$ cat src/rtl/fft_stride_detect.sv
// fft_stride_detect: finds the first FFT bin above MIN_BIN whose |re|+|im| exceeds THRESH,
// plus the peak bin in that region, and presents the result on a valid/ready port.
module fft_stride_detect #(
  parameter int FFT_LEN = 1024,
  parameter int DATA_W  = 12,
  parameter int MIN_BIN = 300,
  parameter int THRESH  = 38
) (
  input  logic              clk,
  input  logic              rst,
  input  logic              src_valid,
  output logic              src_ready,
  input  logic              src_sop,
  input  logic              src_eop,
  input  logic [1:0]        src_error,
  input  logic [DATA_W-1:0] src_real,
  input  logic [DATA_W-1:0] src_imag,
  input  logic [5:0]        src_exp,
  output logic              res_valid,
  input  logic              res_ready,
  output logic              res_found,
  output logic [12:0]       res_stride,
  output logic [12:0]       res_peak_bin,
  output logic [DATA_W:0]   res_peak_mag,
  output logic [5:0]        res_exp,
  output logic              res_err
);
  localparam int MW = DATA_W + 1;
  localparam logic [12:0] K_LAST = 13'(FFT_LEN - 1);
  localparam logic [12:0] K_MIN = 13'(MIN_BIN);
  localparam logic [MW-1:0] THR = MW'(THRESH);
  typedef enum logic [1:0] {IDLE, FRAME, HOLD} state_t;
  state_t state_q, state_d;
  logic [12:0] k_q, k_d, stride_q, stride_d, pbin_q, pbin_d, res_stride_q, res_stride_d, res_peak_bin_q, res_peak_bin_d;
  logic [MW-1:0] pmag_q, pmag_d, res_peak_mag_q, res_peak_mag_d;
  logic [5:0] exp_q, exp_d, res_exp_q, res_exp_d;
  logic found_q, found_d, err_q, err_d, res_found_q, res_found_d, res_err_q, res_err_d;
  logic fire, start, bin_ok, brk, close, cand, hit, pk;
  logic [12:0] kk;
  logic [MW-1:0] re_x, im_x, re_abs, im_abs, mag;
  assign src_ready    = state_q != HOLD;
  assign res_valid    = state_q == HOLD;
  assign res_found    = res_found_q;
  assign res_stride   = res_stride_q;
  assign res_peak_bin = res_peak_bin_q;
  assign res_peak_mag = res_peak_mag_q;
  assign res_exp      = res_exp_q;
  assign res_err      = res_err_q;
  // Sign-extend before negating so the most negative input maps to 2^(DATA_W-1) without wrap.
  always_comb begin
    re_x   = {src_real[DATA_W-1], src_real};
    im_x   = {src_imag[DATA_W-1], src_imag};
    re_abs = re_x[MW-1] ? -re_x : re_x;
    im_abs = im_x[MW-1] ? -im_x : im_x;
    mag    = re_abs + im_abs;
  end
  always_comb begin
    fire   = src_valid && src_ready;
    start  = state_q == IDLE && fire && src_sop;
    bin_ok = start || (state_q == FRAME && fire && !src_sop);
    brk    = state_q == FRAME && fire && src_sop;
    kk     = start ? 13'd0 : k_q;
    cand   = bin_ok && kk > K_MIN;
    found_d = start ? 1'b0 : found_q;
    stride_d = start ? 13'd0 : stride_q;
    pmag_d = start ? '0 : pmag_q;
    pbin_d = start ? 13'd0 : pbin_q;
    err_d  = start ? 1'b0 : err_q;
    hit    = cand && mag > THR && !found_d;
    pk     = cand && mag > pmag_d;
    found_d  = found_d | hit;
    stride_d = hit ? kk : stride_d;
    pmag_d   = pk ? mag : pmag_d;
    pbin_d   = pk ? kk : pbin_d;
    err_d    = err_d | brk | (bin_ok && (src_error != 2'b00 || (src_eop != (kk == K_LAST))));
    close    = brk || (bin_ok && (src_eop || kk == K_LAST));
    exp_d    = start ? src_exp : exp_q;
    k_d      = bin_ok ? kk + 13'd1 : k_q;
    state_d  = close ? HOLD : start ? FRAME : (state_q == HOLD && res_ready) ? IDLE : state_q;
    res_found_d    = close ? found_d : res_found_q;
    res_stride_d   = close ? stride_d : res_stride_q;
    res_peak_bin_d = close ? pbin_d : res_peak_bin_q;
    res_peak_mag_d = close ? pmag_d : res_peak_mag_q;
    res_exp_d      = close ? exp_d : res_exp_q;
    res_err_d      = close ? err_d : res_err_q;
  end
  always_ff @(posedge clk or posedge rst) begin
    if (rst) begin
      state_q        <= IDLE;
      k_q            <= '0;
      found_q        <= 1'b0;
      stride_q       <= '0;
      pbin_q         <= '0;
      pmag_q         <= '0;
      err_q          <= 1'b0;
      exp_q          <= '0;
      res_found_q    <= 1'b0;
      res_stride_q   <= '0;
      res_peak_bin_q <= '0;
      res_peak_mag_q <= '0;
      res_exp_q      <= '0;
      res_err_q      <= 1'b0;
    end else begin
      state_q        <= state_d;
      k_q            <= k_d;
      found_q        <= found_d;
      stride_q       <= stride_d;
      pbin_q         <= pbin_d;
      pmag_q         <= pmag_d;
      err_q          <= err_d;
      exp_q          <= exp_d;
      res_found_q    <= res_found_d;
      res_stride_q   <= res_stride_d;
      res_peak_bin_q <= res_peak_bin_d;
      res_peak_mag_q <= res_peak_mag_d;
      res_exp_q      <= res_exp_d;
      res_err_q      <= res_err_d;
    end
  end
endmodule

$ cat config.mk
export PLATFORM = ihp-sg13g2
export DESIGN_NAME = fft_stride_detect
export DESIGN_NICKNAME = d
export VERILOG_FILES = /design/src/rtl/fft_stride_detect.sv
export SDC_FILE = /design/constraint.sdc
export NUM_CORES = 1
export LEC_CHECK = 0
export ABC_CLOCK_PERIOD_IN_PS = 6200
export BUFFER_PORTS_ARGS = -buffer_cell sg13g2_buf_4
export CAP_MARGIN = 20
export CORE_MARGIN = 24
export CORE_UTILIZATION = 40
export CTS_CLUSTER_DIAMETER = 200
export DETAILED_ROUTE_END_ITERATION = 8
export PLACE_DENSITY_LB_ADDON = 0.3
export SLEW_MARGIN = 10
export SYNTH_ARGS = -nofsm -noshare
export SYNTH_HDL_FRONTEND = slang
export SYNTH_SLANG_ARGS = --single-unit
export TNS_END_PERCENT = 1
$ cat constraint.sdc
create_clock -name clk -period 6.2 [get_ports clk]
set_input_delay 0.93 -clock clk [delete_from_list [all_inputs] [get_ports clk]]
set_output_delay 0.93 -clock clk [all_outputs]
set_load 0.05 [all_outputs]
---- Word-level counts from Yosys, hierarchy flattened ----
Index checks and enable logic that the tools add are counted.
word-level totals
  flip-flop bits (word level) ............. 109
  bits in latches ......................... 0
  memory bits (writable) .................. 0
  memory bits (read-only) ................. 0
  input port bits ......................... 38
  output and inout bits ................... 49
  logic and storage cells ................. 66
  memories ................................ 0
cells by class
  $add $sub $neg .......................... 4
  multipliers ............................. 0
  divide/modulo/power cells ............... 0
  magnitude comparators ................... 3
  equality and inequality tests ........... 5
  shift operators ......................... 0
  mux-type cells .......................... 15
  bitwise logic cells ..................... 3
  reduce and logical (&&, ||, !) cells .... 22
operators by type and width
  operator                                              number
  two-way mux 13 bit                                    9
  negator 13 bit                                        2
  adder 13 x 1 -> 13 bit (second input constant)        1
  adder 13 bit                                          1
  == test 13 x 10 -> 1 bit (second input constant)      1
  > comparator 13 bit                                   1
  > comparator 13 x 6 -> 1 bit (second input constant)  1
  > comparator 13 x 9 -> 1 bit (second input constant)  1
  logical AND 1 bit                                     13
  two-way mux 2 bit                                     3
  two-way mux 6 bit                                     1
  logical OR 1 bit                                      4
  bitwise OR 1 bit                                      3
  nonzero test 3 bit                                    1
  == test 2 x 1 -> 1 bit (second input constant)        1
  == test 2 bit (second input constant)                 1
  zero test 1 bit                                       2
  zero test 2 bit                                       1
  two-way mux 1 bit                                     2
  inequality test 2 bit (second input constant)         1
  nonzero test 2 bit                                    1
  inequality test 1 bit                                 1

---- Depth between registers and ports, before layout ----
Gate-level depths: netlist of run 1.
  word-level depth ........................ 10
  mapped depth ............................ 20
  gate-level depth less buffers ........... 15

---- Least setup slack after synthesis of run 1 ----
Ideal clock, no wire load.
  kind .................................... input-to-reg
  start ................................... input src_imag[1]
  end ..................................... register res_peak_mag_q[1] (netlist: res_peak_mag[1])
  library setup time ...................... 123 ps
  data arrival time ....................... 3,255 ps
  data required time ...................... 6,077 ps
  setup slack ............................. 2,821 ps
  cell stages on the path ................. 19
  buffers on the path ..................... 4
  cells stage by stage .................... buf_8 nor4_2 a21oi_1 xnor2_1 xor2_1 nor3_1 a221oi_1 nand3_1 buf_1 or3_1 a21oi_1 nand4_1 and4_1 o21ai_1 nand3_1 buf_8 buf_16 mux2_2 mux2_1
between the ends
  cells in the longest elaborated chain, start to end .. 6
RTL lines
  element               line  source
  start, declared       17    input logic [DATA_W-1:0] src_imag,
  negator 13 bit        54    im_abs = im_x[MW-1] ? -im_x : im_x;
  two-way mux 13 bit *  54
  adder 13 bit *        55    mag = re_abs + im_abs;
  > comparator 13 bit   70    pk = cand && mag > pmag_d;
  logical AND 1 bit     70
  two-way mux 13 bit *  73    pmag_d = pk ? mag : pmag_d;
  net pmag_d[1]         35    logic [MW-1:0] pmag_q, pmag_d, res_peak_mag_q, res_peak_mag_d;
  end signal, assigned  115   res_peak_mag_q <= res_peak_mag_d;
  end, declared         35
Mark *: on every way through the listed nets, which the timed path passes. The rest lies on a longest branch.
A chain may end at the register's enable or synchronous reset.

---- Worst setup path after layout of run 1 ----
  start ................................... input src_real[11]
  end ..................................... register res_peak_bin_q[3] (netlist: res_peak_bin[3])
between the ends
  cells in the longest elaborated chain, start to end .. 6
RTL lines
  element                line  source
  start, declared        16    input logic [DATA_W-1:0] src_real,
  negator 13 bit         53    re_abs = re_x[MW-1] ? -re_x : re_x;
  two-way mux 13 bit *   53
  adder 13 bit *         55
  > comparator 13 bit *  70
  logical AND 1 bit *    70
  two-way mux 13 bit *   74    pbin_d = pk ? kk : pbin_d;
  end signal, assigned   114   res_peak_bin_q <= res_peak_bin_d;
  end, declared          34    logic [12:0] k_q, k_d, stride_q, stride_d, pbin_q, pbin_d, res_stride_q, res_stride_d, res_peak_bin_q, res_pea ...
Every way passes the cells marked *; elsewhere a longest branch is shown, timed or not.

==> reports/results.txt, run 1 <==
Status -> finished with violations
Violated checks -> fanout limit
Startpoint Class -> primary input
Hpwl dp -> 17.50 mm
Crit path setup slack, layout -> 2.137 ns
Vias in the first global route -> 5601
Total CTS buffers -> 17
Crit-path cells -> buf_4 -> buf_1 -> buf_1 -> inv_1 -> o21ai_1 -> a22oi_1 -> o21ai_1 -> nand3_1 -> o21ai_1 -> o21ai_1 -> and2_2 -> a221oi_1 -> nand4_1 -> nor4_2 -> a21oi_2 -> nand3_1 -> buf_1 -> buf_1 -> mux2_1 -> a21o_1
Syn Nets -> 771
Final period util -> 65.54%
CTS resizes -> 0
Ant diodes -> 0
Worst setup EP type -> register
Final setup TNS -> 0 ns
Hold EP -> res_peak_mag[0]$_DFFE_PP0P_
F_max -> 246.1 MHz
Share of cells above drive strength 1 -> 14.40%
Global-route wire length before repair -> 35.73 mm
Hold slack -> 0.2852 ns
Peak supply drop -> 2220 uV
Initial antenna violation count -> 0
Place WS -> 1.827 ns
Postcts setup bufs -> 0
Clk_skew -> 0.006296 ns
Congestion Overflow GR -> 0
Worst-Margin Slew -> 0.5613 ns
Worst r2r src -> state_q[1]$_DFFE_PP0P_
Worst Hold Class -> register to register
Clk sinks -> 109
Core area -> 29470 um2
Largest net degree at the start of global routing -> 17
DRC errors left -> 0
Gr usage total -> 6.146%
# Taps -> 0
CP delay by family, top -> compound AO/OA/AOI/OAI gates
Syn-to-layout area delta -> 13.96%
Commonest cells after routing, fill and taps aside -> dfrbpq_1, buf_4, o21ai_1, nand2_1, mux2_1
CTS root buffer -> buf_8
Via count -> 5309
Critical path type -> primary input to register
# IOs -> 87
Final setup fails -> 0
Max-fanout violation count -> 1
CP peak stage delay -> 0.27 ns
Min Tclk post-route -> 4.063 ns
Final Max Slew Viols -> 0
Mapped cell area -> 12060 um2
Wire length per cell -> 26.35 um
Post-synthesis average cell area -> 16.46 um2
Clk slew on worst S/H paths -> 0.03 ns
Drt total wl -> 22.13 mm
Non-filler cells, final -> 840
Total power -> 2048 uW
CTS tree -> built
# fillers -> 1731
Number of port buffers -> 86
Seq cells post-synth -> 109
Synth Instances -> 733
H-tree levels -> 4
Hold path depth -> 2
Post-synth cell types -> 37
Worst path required time -> 6.38 ns
Row cnt -> 45
CP Max Fanout -> 8
Drt first pass iters -> 4
WP buf/inv -> 6
Max Root-Sink Buffers -> 2
Leakage power -> 1.069 uW
Slew headroom -> 77.61%
Die area -> 49130 um2
HP Start -> res_peak_mag[0]$_DFFE_PP0P_
Cells on worst reg2reg path -> 15
Max Cap Violations -> 0
Critical path arrival -> 4.24 ns
RePlAce Congestion -> 0.4949
Placed instance count -> 820
Iter 0 DRT Violations -> 218
Die height -> 221.7 um
Die X -> 221.7 um
Post-DRT Antenna Nets -> 0
RSZ-0062 raised after global routing -> no
Worst flop-to-flop path endpoint -> res_peak_bin[3]$_DFFE_PP0P_
Number of warnings issued by yosys -> 1
Vias per cell -> 6.320
Setup slack, reg-to-reg -> 3.13 ns
Slowest cell on crit path -> buf_1
Commonest non-fill, non-tap cell in the layout -> dfrbpq_1
Sequential share of the synthesized area -> 44.27%
Latest clock arrival within the worst-skew pair -> 0.30 ns
Final-report hold violation count -> 0
Hold buffers post-CTS -> 0
Initial Util -> 40.92%
Nets -> 877
PD cells -> 149.0 nW/um2
[routing by layer]
layer / up-vias / routed length, um / global-route usage (%)
Metal1: 2812 / - / -
Metal2: 2424 / 11020 / 14.45
Metal3: 68 / 10800 / 10.53
Metal4: 5 / 296 / 0
Metal5: - / 18 / 0
[worst max path at each step]
stage,cells after the start,from,endpoint
global route,20,src_real[11],res_peak_bin[8]$_DFFE_PP0P_
global placement,20,src_real[11],res_peak_bin[3]$_DFFE_PP0P_
detailed placement,20,src_real[11],res_peak_bin[5]$_DFFE_PP0P_
CTS,20,src_real[11],res_peak_bin[3]$_DFFE_PP0P_
finish,20,src_real[11],res_peak_bin[3]$_DFFE_PP0P_
floorplan,19,src_imag[1],res_peak_mag[1]$_DFFE_PP0P_
[logic make-up (layout without fill, tap and decap cells)]
kind of cell | after synthesis | in the layout | share of synthesized area [%]
AND/OR/NAND/NOR | 278 | 278 | 20.59
AO/OA/AOI/OAI | 148 | 148 | 12.79
flip-flops | 109 | 109 | 44.27
buffers and inverters | 92 | 199 | 7.687
multiplexers | 60 | 60 | 9.116
XOR/XNOR | 46 | 46 | 5.536
[through the flow]
step | util [%] | cell area, um2
finish | 46.64 | 13750
global route | 46.64 | 13750
CTS | 46.64 | 13750
detailed placement | 44.04 | 12980
global placement | 44.04 | 12980
floorplan | - | 12060
[Yosys cell counts (all sizes together)]
cell type | number | area [um2]
buf | 49 | 693.1
nand3b | 4 | 50.80
or2 | 9 | 85.28
o21ai | 63 | 571.5
a21oi | 28 | 270.3
a221oi | 13 | 188.7
xor2 | 18 | 261.3
dfrbpq | 109 | 5340
nand4 | 9 | 97.98
xnor2 | 28 | 406.4
inv | 43 | 234.1
nor3 | 16 | 145.2
a21o | 19 | 241.3
nand2b | 13 | 117.9
nand2 | 56 | 406.4
and3 | 2 | 25.40
nor2b | 19 | 179.6
mux2 | 60 | 1100
and2 | 52 | 473.6
nor2 | 50 | 366.5
or4 | 2 | 29.03
nand3 | 28 | 254.0
nor4 | 8 | 119.8
a22oi | 25 | 271.2
or3 | 7 | 88.91
and4 | 3 | 43.55
[state kept, by name, indices dropped and copies added, names as in the netlist]
name and cells:
err_q 1, exp_q 6, found_q 1, k_q 13, pbin_q 13, pmag_q 13
res_err 1, res_exp 6, res_found 1, res_peak_bin 13, res_peak_mag 13, res_stride 13
state_q 2, stride_q 13
[layout make-up]
| cell class | count | area (um2) | area share (%) |
|---|---|---|---|
| Sequential cell | 109 | 5340 | 38.85 |
| Timing Repair Buffer | 136 | 1611 | 11.72 |
| Inverter | 43 | 234.1 | 1.703 |
| Multi-Input combinational cell | 532 | 5795 | 42.16 |
| Clock inverter | 3 | 16.33 | 0.1188 |
| Clock buffer | 17 | 749.3 | 5.451 |
[tightest hold or removal path, cell delays in order (launching register included)]
cell and delay (ns):
dfrbpq_1 0.18, nand2_1 0.04, o21ai_1 0.04
[where the power goes]
group	internal [uW]	switching, uW
Sequential	1040	32.9
Clock	387	193
Combinational	150	242
(Power assumes the default switching activity.)
==> run 2: changes to the inputs <==
--- a/config.mk
+++ b/config.mk
@@ -5,7 +5,7 @@
 export SDC_FILE = /design/constraint.sdc
 export NUM_CORES = 1
 export LEC_CHECK = 0
-export ABC_CLOCK_PERIOD_IN_PS = 6200
+export ABC_CLOCK_PERIOD_IN_PS = 3450
 export BUFFER_PORTS_ARGS = -buffer_cell sg13g2_buf_4
 export CAP_MARGIN = 20
 export CORE_MARGIN = 24
==> constraint.sdc (replaced) <==
create_clock -name clk -period 3.45 [get_ports clk]
set_input_delay 0.5175 -clock clk [delete_from_list [all_inputs] [get_ports clk]]
set_output_delay 0.5175 -clock clk [all_outputs]
set_load 0.05 [all_outputs]
==> run 2 against run 1 <==
The flow still finishes with violations (fanout limit). Sequential cell count is the same. Worst hold slack better by 0.0018 ns. Combinational power rose by 85%. Sequential share of layout area shrank 0.76 points. Clock-buffer cell count did not move. Cell count increased by 3.6%. Sequential power up 79%. Power grew 80%. Via count about the same. Wire length rose by 2.8%. Worst setup slack got worse by 1.9 ns. Cell area grew 2.0%. Critical path type unchanged. Critical endpoint is now res_peak_bin[4]$_DFFE_PP0P_.
==> reports/results.txt, run 2 (synthesis gave the netlist of run 1 again) <==
Max Cap Violations -> 0 (unchanged)
RePlAce Congestion -> 0.4986 (+0.75%)
CP peak stage delay -> 0.28 ns (about the same)
Total CTS buffers -> 17 (unchanged)
Metal3 WL -> 10.99 mm (+1.8%)
Ant diodes -> 0 (unchanged)
Internal power -> 2848 uW (+80%)
PD cells -> 263.5 nW/um2 (+77%)
Worst r2r src -> k_q[1]$_DFFE_PP0P_
Startpoint Class -> primary input
Core area -> 29470 um2 (unchanged)
Worst Hold Class -> register to register
Comb pwr share -> 19.5% (+0.4 points)
Worst path required time -> 3.63 ns (-2.75 ns)
Max-fanout violation count -> 1 (unchanged)
NetSw -> 845.6 uW (+81%)
Die height -> 221.7 um (unchanged)
Row cnt -> 45 (unchanged)
Min Tclk post-route -> 3.184 ns
Postcts setup bufs -> 0 (unchanged)
Worst-Margin Slew -> 0.3420 ns (-0.2194 ns)
Critical path arrival -> 3.36 ns (-0.88 ns)
Clk slew on worst S/H paths -> 0.03 ns (about the same)
Hpwl dp -> 18.32 mm (+4.7%)
Syn-to-layout area delta -> 16.23%
Gr usage total -> 6.295% (+0.15 points)
Initial Util -> 40.92% (unchanged)
CTS tree -> built
CTS resizes -> 0 (unchanged)
Slew headroom -> 86.36% (+8.7 points)
Vias in the first global route -> 5530 (-1.3%)
Setup slack, reg-to-reg -> 0.62 ns (-2.51 ns)
Congestion Overflow GR -> 0 (unchanged)
Vias per cell -> 6.107 (-3.4%)
# IOs -> 87 (unchanged)
Leakage power -> 1.053 uW (-1.5%)
Commonest non-fill, non-tap cell in the layout -> dfrbpq_1
Max Root-Sink Buffers -> 2 (unchanged)
Peak supply drop -> 5440 uV (+150%)
Crit. Startpoint -> src_real[1]
Status -> finished with violations
Sequential share of power -> 52.3% (-0.2 points)
Clk sinks -> 109 (unchanged)
Via count -> 5313 (+0.075%)
Final-report hold violation count -> 0 (unchanged)
Drt total wl -> 22.76 mm (+2.8%)
Critical path type -> primary input to register
Cell area after layout -> 14020 um2 (+2.0%)
Commonest cells after routing, fill and taps aside -> dfrbpq_1, buf_4, buf_1, o21ai_1, nand2_1
Latest clock arrival within the worst-skew pair -> 0.29 ns (about the same)
Slowest cell on crit path -> xor2_1
Global-route wire length before repair -> 35.98 mm (+0.71%)
Wire length on Metal2 -> 11.27 mm (+2.2%)
Dpl cell area -> 13250 um2 (+2.1%)
HP Start -> res_peak_mag[3]$_DFFE_PP0P_
Share of cells above drive strength 1 -> 14.71% (+0.31 points)
# Taps -> 0 (unchanged)
Switching share of total power -> 22.89% (+0.043 points)
Final period util -> 92.30%
Clk_skew -> 0.004810 ns (-0.001486 ns)
DRC errors left -> 0 (unchanged)
Iter 0 DRT Violations -> 234 (+7.3%)
Post-DRT Antenna Nets -> 0 (unchanged)
Wire length per cell -> 26.16 um (-0.71%)
Worst setup EP type -> register
Final setup fails -> 0 (unchanged)
RSZ-0062 raised after global routing -> no
Initial antenna violation count -> 0 (unchanged)
CTS root buffer -> buf_8
Die area -> 49130 um2 (unchanged)
H-tree levels -> 4 (unchanged)
Crit-path cells -> buf_4 -> nor4_2 -> buf_1 -> a21oi_1 -> xnor2_1 -> xor2_1 -> nor3_1 -> a221oi_1 -> nand3_1 -> or3_1 -> a21oi_1 -> nand4_1 -> and4_1 -> o21ai_1 -> nand3_1 -> buf_8 -> buf_2 -> mux2_1 -> a21o_1
Final Max Slew Viols -> 0 (unchanged)
CP Max Fanout -> 8 (unchanged)
Drt first pass iters -> 6 (+2)
Number of port buffers -> 86 (unchanged)
Final setup TNS -> 0 ns (unchanged)
Hold buffers post-CTS -> 0 (unchanged)
Metal4 WL -> 501 um (+69%)
Clk pwr share -> 28.2% (-0.2 points)
Largest net degree at the start of global routing -> 17 (unchanged)
F_max -> 314.0 MHz
Die X -> 221.7 um (unchanged)
Nets -> 907 (+3.4%)
Violated checks -> fanout limit
run 2: cell type report:
class,instances,area [um2]
fill,1744,15460
clock buffer,17,749.3
clock inverter,3,16.33
multi-input combinational,532,5795
timing repair buffer,166,1885
sequential,109,5340
inverter,43,234.1
run 2: worst max-delay path: cells and delay by family:
family                 cells  cell delay, ns
AO/OA/AOI/OAI              5            0.52
buffers and inverters      4            0.49
XOR/XNOR                   2            0.43
AND/OR/NAND/NOR            7            1.22
multiplexers               1            0.16
run 2: final timing paths:
kind,endpoint,depth (start not counted)
min in group asynchronous,res_peak_bin[8]$_DFFE_PP0P_,2
setup reg to reg,res_peak_bin[0]$_DFFE_PP0P_,12
max in group asynchronous,stride_q[10]$_DFF_PP0_,5
hold / removal,res_peak_mag[3]$_DFFE_PP0P_,2
hold reg to reg,res_peak_mag[3]$_DFFE_PP0P_,2
setup / recovery,res_peak_bin[4]$_DFFE_PP0P_,19
run 2: power by group through the flow:
stage                     Clock (uW)  Sequential [uW]  Combinational, uW
after CTS                       1060             1930                728
after global placement             0             1950                721
after global routing            1100             1940                796
after floorplan                    0             1990                472
final                           1040             1930                722
after detailed placement           0             1950                724
run 2: per-layer routing:
| layer | vias to the layer above | track usage, % | share of wire, % |
|---|---|---|---|
| Metal2 | 2349 | 14.60 | 49 |
| Metal5 | - | 0 | 0.0044 |
| Metal3 | 90 | 10.94 | 48 |
| Metal4 | 2 | 0 | 2.2 |
| Metal1 | 2872 | - | - |
run 2: stage by stage:
step                      power, uW  worst slack [ns]  util, %  std cells  hold WS, ns
after floorplan                2464            0.4837        -        733       0.2879
after global placement         2670           0.09484    44.97        850       0.2802
after detailed placement       2671         -0.005682    44.97        850       0.2924
after CTS                      3720            0.2936    47.57        870       0.2953
after global routing           3836           0.06980    47.57        870       0.3041
final                          3695            0.2656    47.57        870       0.2871
==> run 3: changes to the inputs <==
--- a/config.mk
+++ b/config.mk
@@ -8,8 +8,10 @@
 export ABC_CLOCK_PERIOD_IN_PS = 3450
 export BUFFER_PORTS_ARGS = -buffer_cell sg13g2_buf_4
 export CAP_MARGIN = 20
+export CELL_PAD_IN_SITES_DETAIL_PLACEMENT = 0
+export CELL_PAD_IN_SITES_GLOBAL_PLACEMENT = 2
 export CORE_MARGIN = 24
-export CORE_UTILIZATION = 40
+export CORE_UTILIZATION = 36
 export CTS_CLUSTER_DIAMETER = 200
 export DETAILED_ROUTE_END_ITERATION = 8
 export PLACE_DENSITY_LB_ADDON = 0.3
==> run 3 against run 2 <==
Largest cell class unchanged. Sequential share of layout area shrank 0.36 points. The run still ends with fanout limit unresolved. Combinational power increased by 3.9%. Clock-buffer cell count stayed put. Worst setup slack improved by 0.097 ns. Die area rose by 8.7%. Critical path type unchanged. Highest routed layer is now Metal4.
==> reports/results.txt, run 3 (synthesis gave the netlist of run 1 again) <==
Status -> finished with violations
Violated checks -> fanout limit
Max Cap Violations -> 0 (unchanged)
Clk sinks -> 109 (unchanged)
Final setup TNS -> 0 ns (unchanged)
Initial antenna violation count -> 0 (unchanged)
Final period util -> 89.49% (-2.8 points)
Iter 0 DRT Violations -> 272 (+16%)
CTS resizes -> 0 (unchanged)
# Taps -> 0 (unchanged)
Hpwl dp -> 19.11 mm (+4.3%)
Number of port buffers -> 86 (unchanged)
Drt first pass iters -> 4 (-2)
Vias per cell -> 6.154 (+0.77%)
Critical path arrival -> 3.27 ns (-0.09 ns)
Worst path required time -> 3.63 ns (about the same)
Clk slew on worst S/H paths -> 0.03 ns (about the same)
Placed instance count -> 865 (+1.8%)
Row cnt -> 47 (+4.4%)
CP Capture Point -> res_peak_bin[11]$_DFFE_PP0P_
Cells on worst reg2reg path -> 13 (+1)
Crit. Startpoint -> src_imag[0]
Commonest non-fill, non-tap cell in the layout -> dfrbpq_1
Metal4 WL -> 221 um (-56%)
Global-route wire length before repair -> 38.57 mm (+7.2%)
Wire length per cell -> 26.81 um (+2.5%)
Worst flop-to-flop path endpoint -> res_peak_bin[2]$_DFFE_PP0P_
Share of cells above drive strength 1 -> 15.14% (+0.43 points)
Latest clock arrival within the worst-skew pair -> 0.30 ns (about the same)
H-tree levels -> 4 (unchanged)
PD cells -> 263.8 nW/um2 (about the same)
F_max -> 323.9 MHz (+3.1%)
Non-filler cells, final -> 885 (+1.7%)
Vias in the first global route -> 5940 (+7.4%)
Critical path type -> primary input to register
Die height -> 231.0 um (+4.2%)
CTS root buffer -> buf_8
CP Max Fanout -> 7 (-1)
Leakage power -> 1.236 uW (+17%)
Die area -> 53380 um2 (+8.7%)
Final Max Slew Viols -> 0 (unchanged)
Initial Util -> 37.13% (-3.8 points)
Nets -> 922 (+1.7%)
# IOs -> 87 (unchanged)
Worst-Margin Slew -> 0.4135 ns (+0.07152 ns)
Hold buffers post-CTS -> 0 (unchanged)
Gr usage total -> 6.043% (-0.25 points)
Largest net degree at the start of global routing -> 17 (unchanged)
Finished Core Util -> 43.56% (-4.0 points)
Commonest cells after routing, fill and taps aside -> dfrbpq_1, buf_4, buf_1, o21ai_1, nand2_1
DRC errors left -> 0 (unchanged)
Dpl cell area -> 13390 um2 (+1.0%)
Postcts setup bufs -> 0 (unchanged)
Peak supply drop -> 5125 uV (-5.8%)
Max Root-Sink Buffers -> 2 (unchanged)
Congestion Overflow GR -> 0 (unchanged)
Min Tclk post-route -> 3.087 ns (-0.09706 ns)
Startpoint Class -> primary input
RePlAce Congestion -> 0.5181 (+3.9%)
Worst setup EP type -> register
CTS tree -> built
Core area -> 32490 um2 (+10%)
Cell area after layout -> 14150 um2 (+0.96%)
# fillers -> 1966 (+13%)
Ant diodes -> 0 (unchanged)
Clk_skew -> 0.004866 ns (+0.00005590 ns)
Hold path depth -> 2 (unchanged)
Final-report hold violation count -> 0 (unchanged)
Final setup fails -> 0 (unchanged)
Total power -> 3734 uW (+1.1%)
Worst Hold Class -> register to register
Wire length on Metal2 -> 12.10 mm (+7.4%)
Max-fanout violation count -> 1 (unchanged)
Worst r2r src -> k_q[1]$_DFFE_PP0P_
Via count -> 5446 (+2.5%)
RSZ-0062 raised after global routing -> no
Post-DRT Antenna Nets -> 0 (unchanged)
Die X -> 231.0 um (+4.2%)
Slew headroom -> 83.51% (-2.9 points)
Drt total wl -> 23.72 mm (+4.2%)
Metal3 WL -> 11.41 mm (+3.8%)
Total CTS buffers -> 17 (unchanged)
Syn-to-layout area delta -> 17.34%
Setup slack, reg-to-reg -> 0.53 ns (-0.09 ns)
## run 3: cell types whose count changed in the layout (fill, tap and decap cells not counted)
cell | previous run | this run
buf_2 | 4 | 9
buf_8 | 4 | 5
buf_1 | 73 | 82
## run 3: worst max-delay path, stage by stage
cell      delay [ns]
buf_4           0.06
buf_1           0.11
or4_1           0.25
o21ai_1         0.13
nand2_1         0.16
o21ai_1         0.16
nand3_1         0.11
o21ai_1         0.13
o21ai_1         0.12
buf_1           0.11
buf_1           0.10
a221oi_1        0.19
nand4_1         0.20
nor4_2          0.19
a21oi_2         0.09
nand3_1         0.19
buf_8           0.15
mux2_1          0.18
a21o_1          0.13
## run 3: routing by layer
| metal | global-route usage (%) | part of all wire (%) | up-vias |
|---|---|---|---|
| Metal5 | 0 | 0 | - |
| Metal4 | 0.008060 | 0.93 | 0 |
| Metal3 | 10.32 | 48 | 56 |
| Metal2 | 14.22 | 51 | 2489 |
| Metal1 | - | - | 2901 |
## run 3: cell type report
type | instances | area (um2) | area share, %
inverter | 43 | 234.1 | 1.654
multi-input combinational | 532 | 5795 | 40.94
sequential | 109 | 5340 | 37.73
clock buffer | 17 | 749.3 | 5.294
clock inverter | 3 | 16.33 | 0.1154
timing repair buffer | 181 | 2019 | 14.27
## run 3: how the worst min path moves through the flow
stage,startpoint,endpoint,slack (ns)
floorplan,found_q$_DFF_PP0_,found_q$_DFF_PP0_,0.29
global placement,res_peak_mag[2]$_DFFE_PP0P_,res_peak_mag[2]$_DFFE_PP0P_,0.28
detailed placement,res_peak_mag[0]$_DFFE_PP0P_,res_peak_mag[0]$_DFFE_PP0P_,0.29
CTS,res_peak_mag[0]$_DFFE_PP0P_,res_peak_mag[0]$_DFFE_PP0P_,0.29
global route,res_peak_mag[0]$_DFFE_PP0P_,res_peak_mag[0]$_DFFE_PP0P_,0.32
finish,res_peak_mag[2]$_DFFE_PP0P_,res_peak_mag[2]$_DFFE_PP0P_,0.29
## run 3: report_power, final
group / internal (uW) / switching [uW]
combinational: 296 / 454
clock: 697 / 353
sequential: 1870 / 59.6
## run 3: per-stage QoR
step	setup slack, ns	hold slack, ns
4_1_cts	0.3213	0.2937
6_report	0.3627	0.2941
5_1_grt	0.01589	0.3216
3_3_place_gp	0.03093	0.2806
2_1_floorplan	0.4837	0.2879
3_5_place_dp	0.03068	0.2868
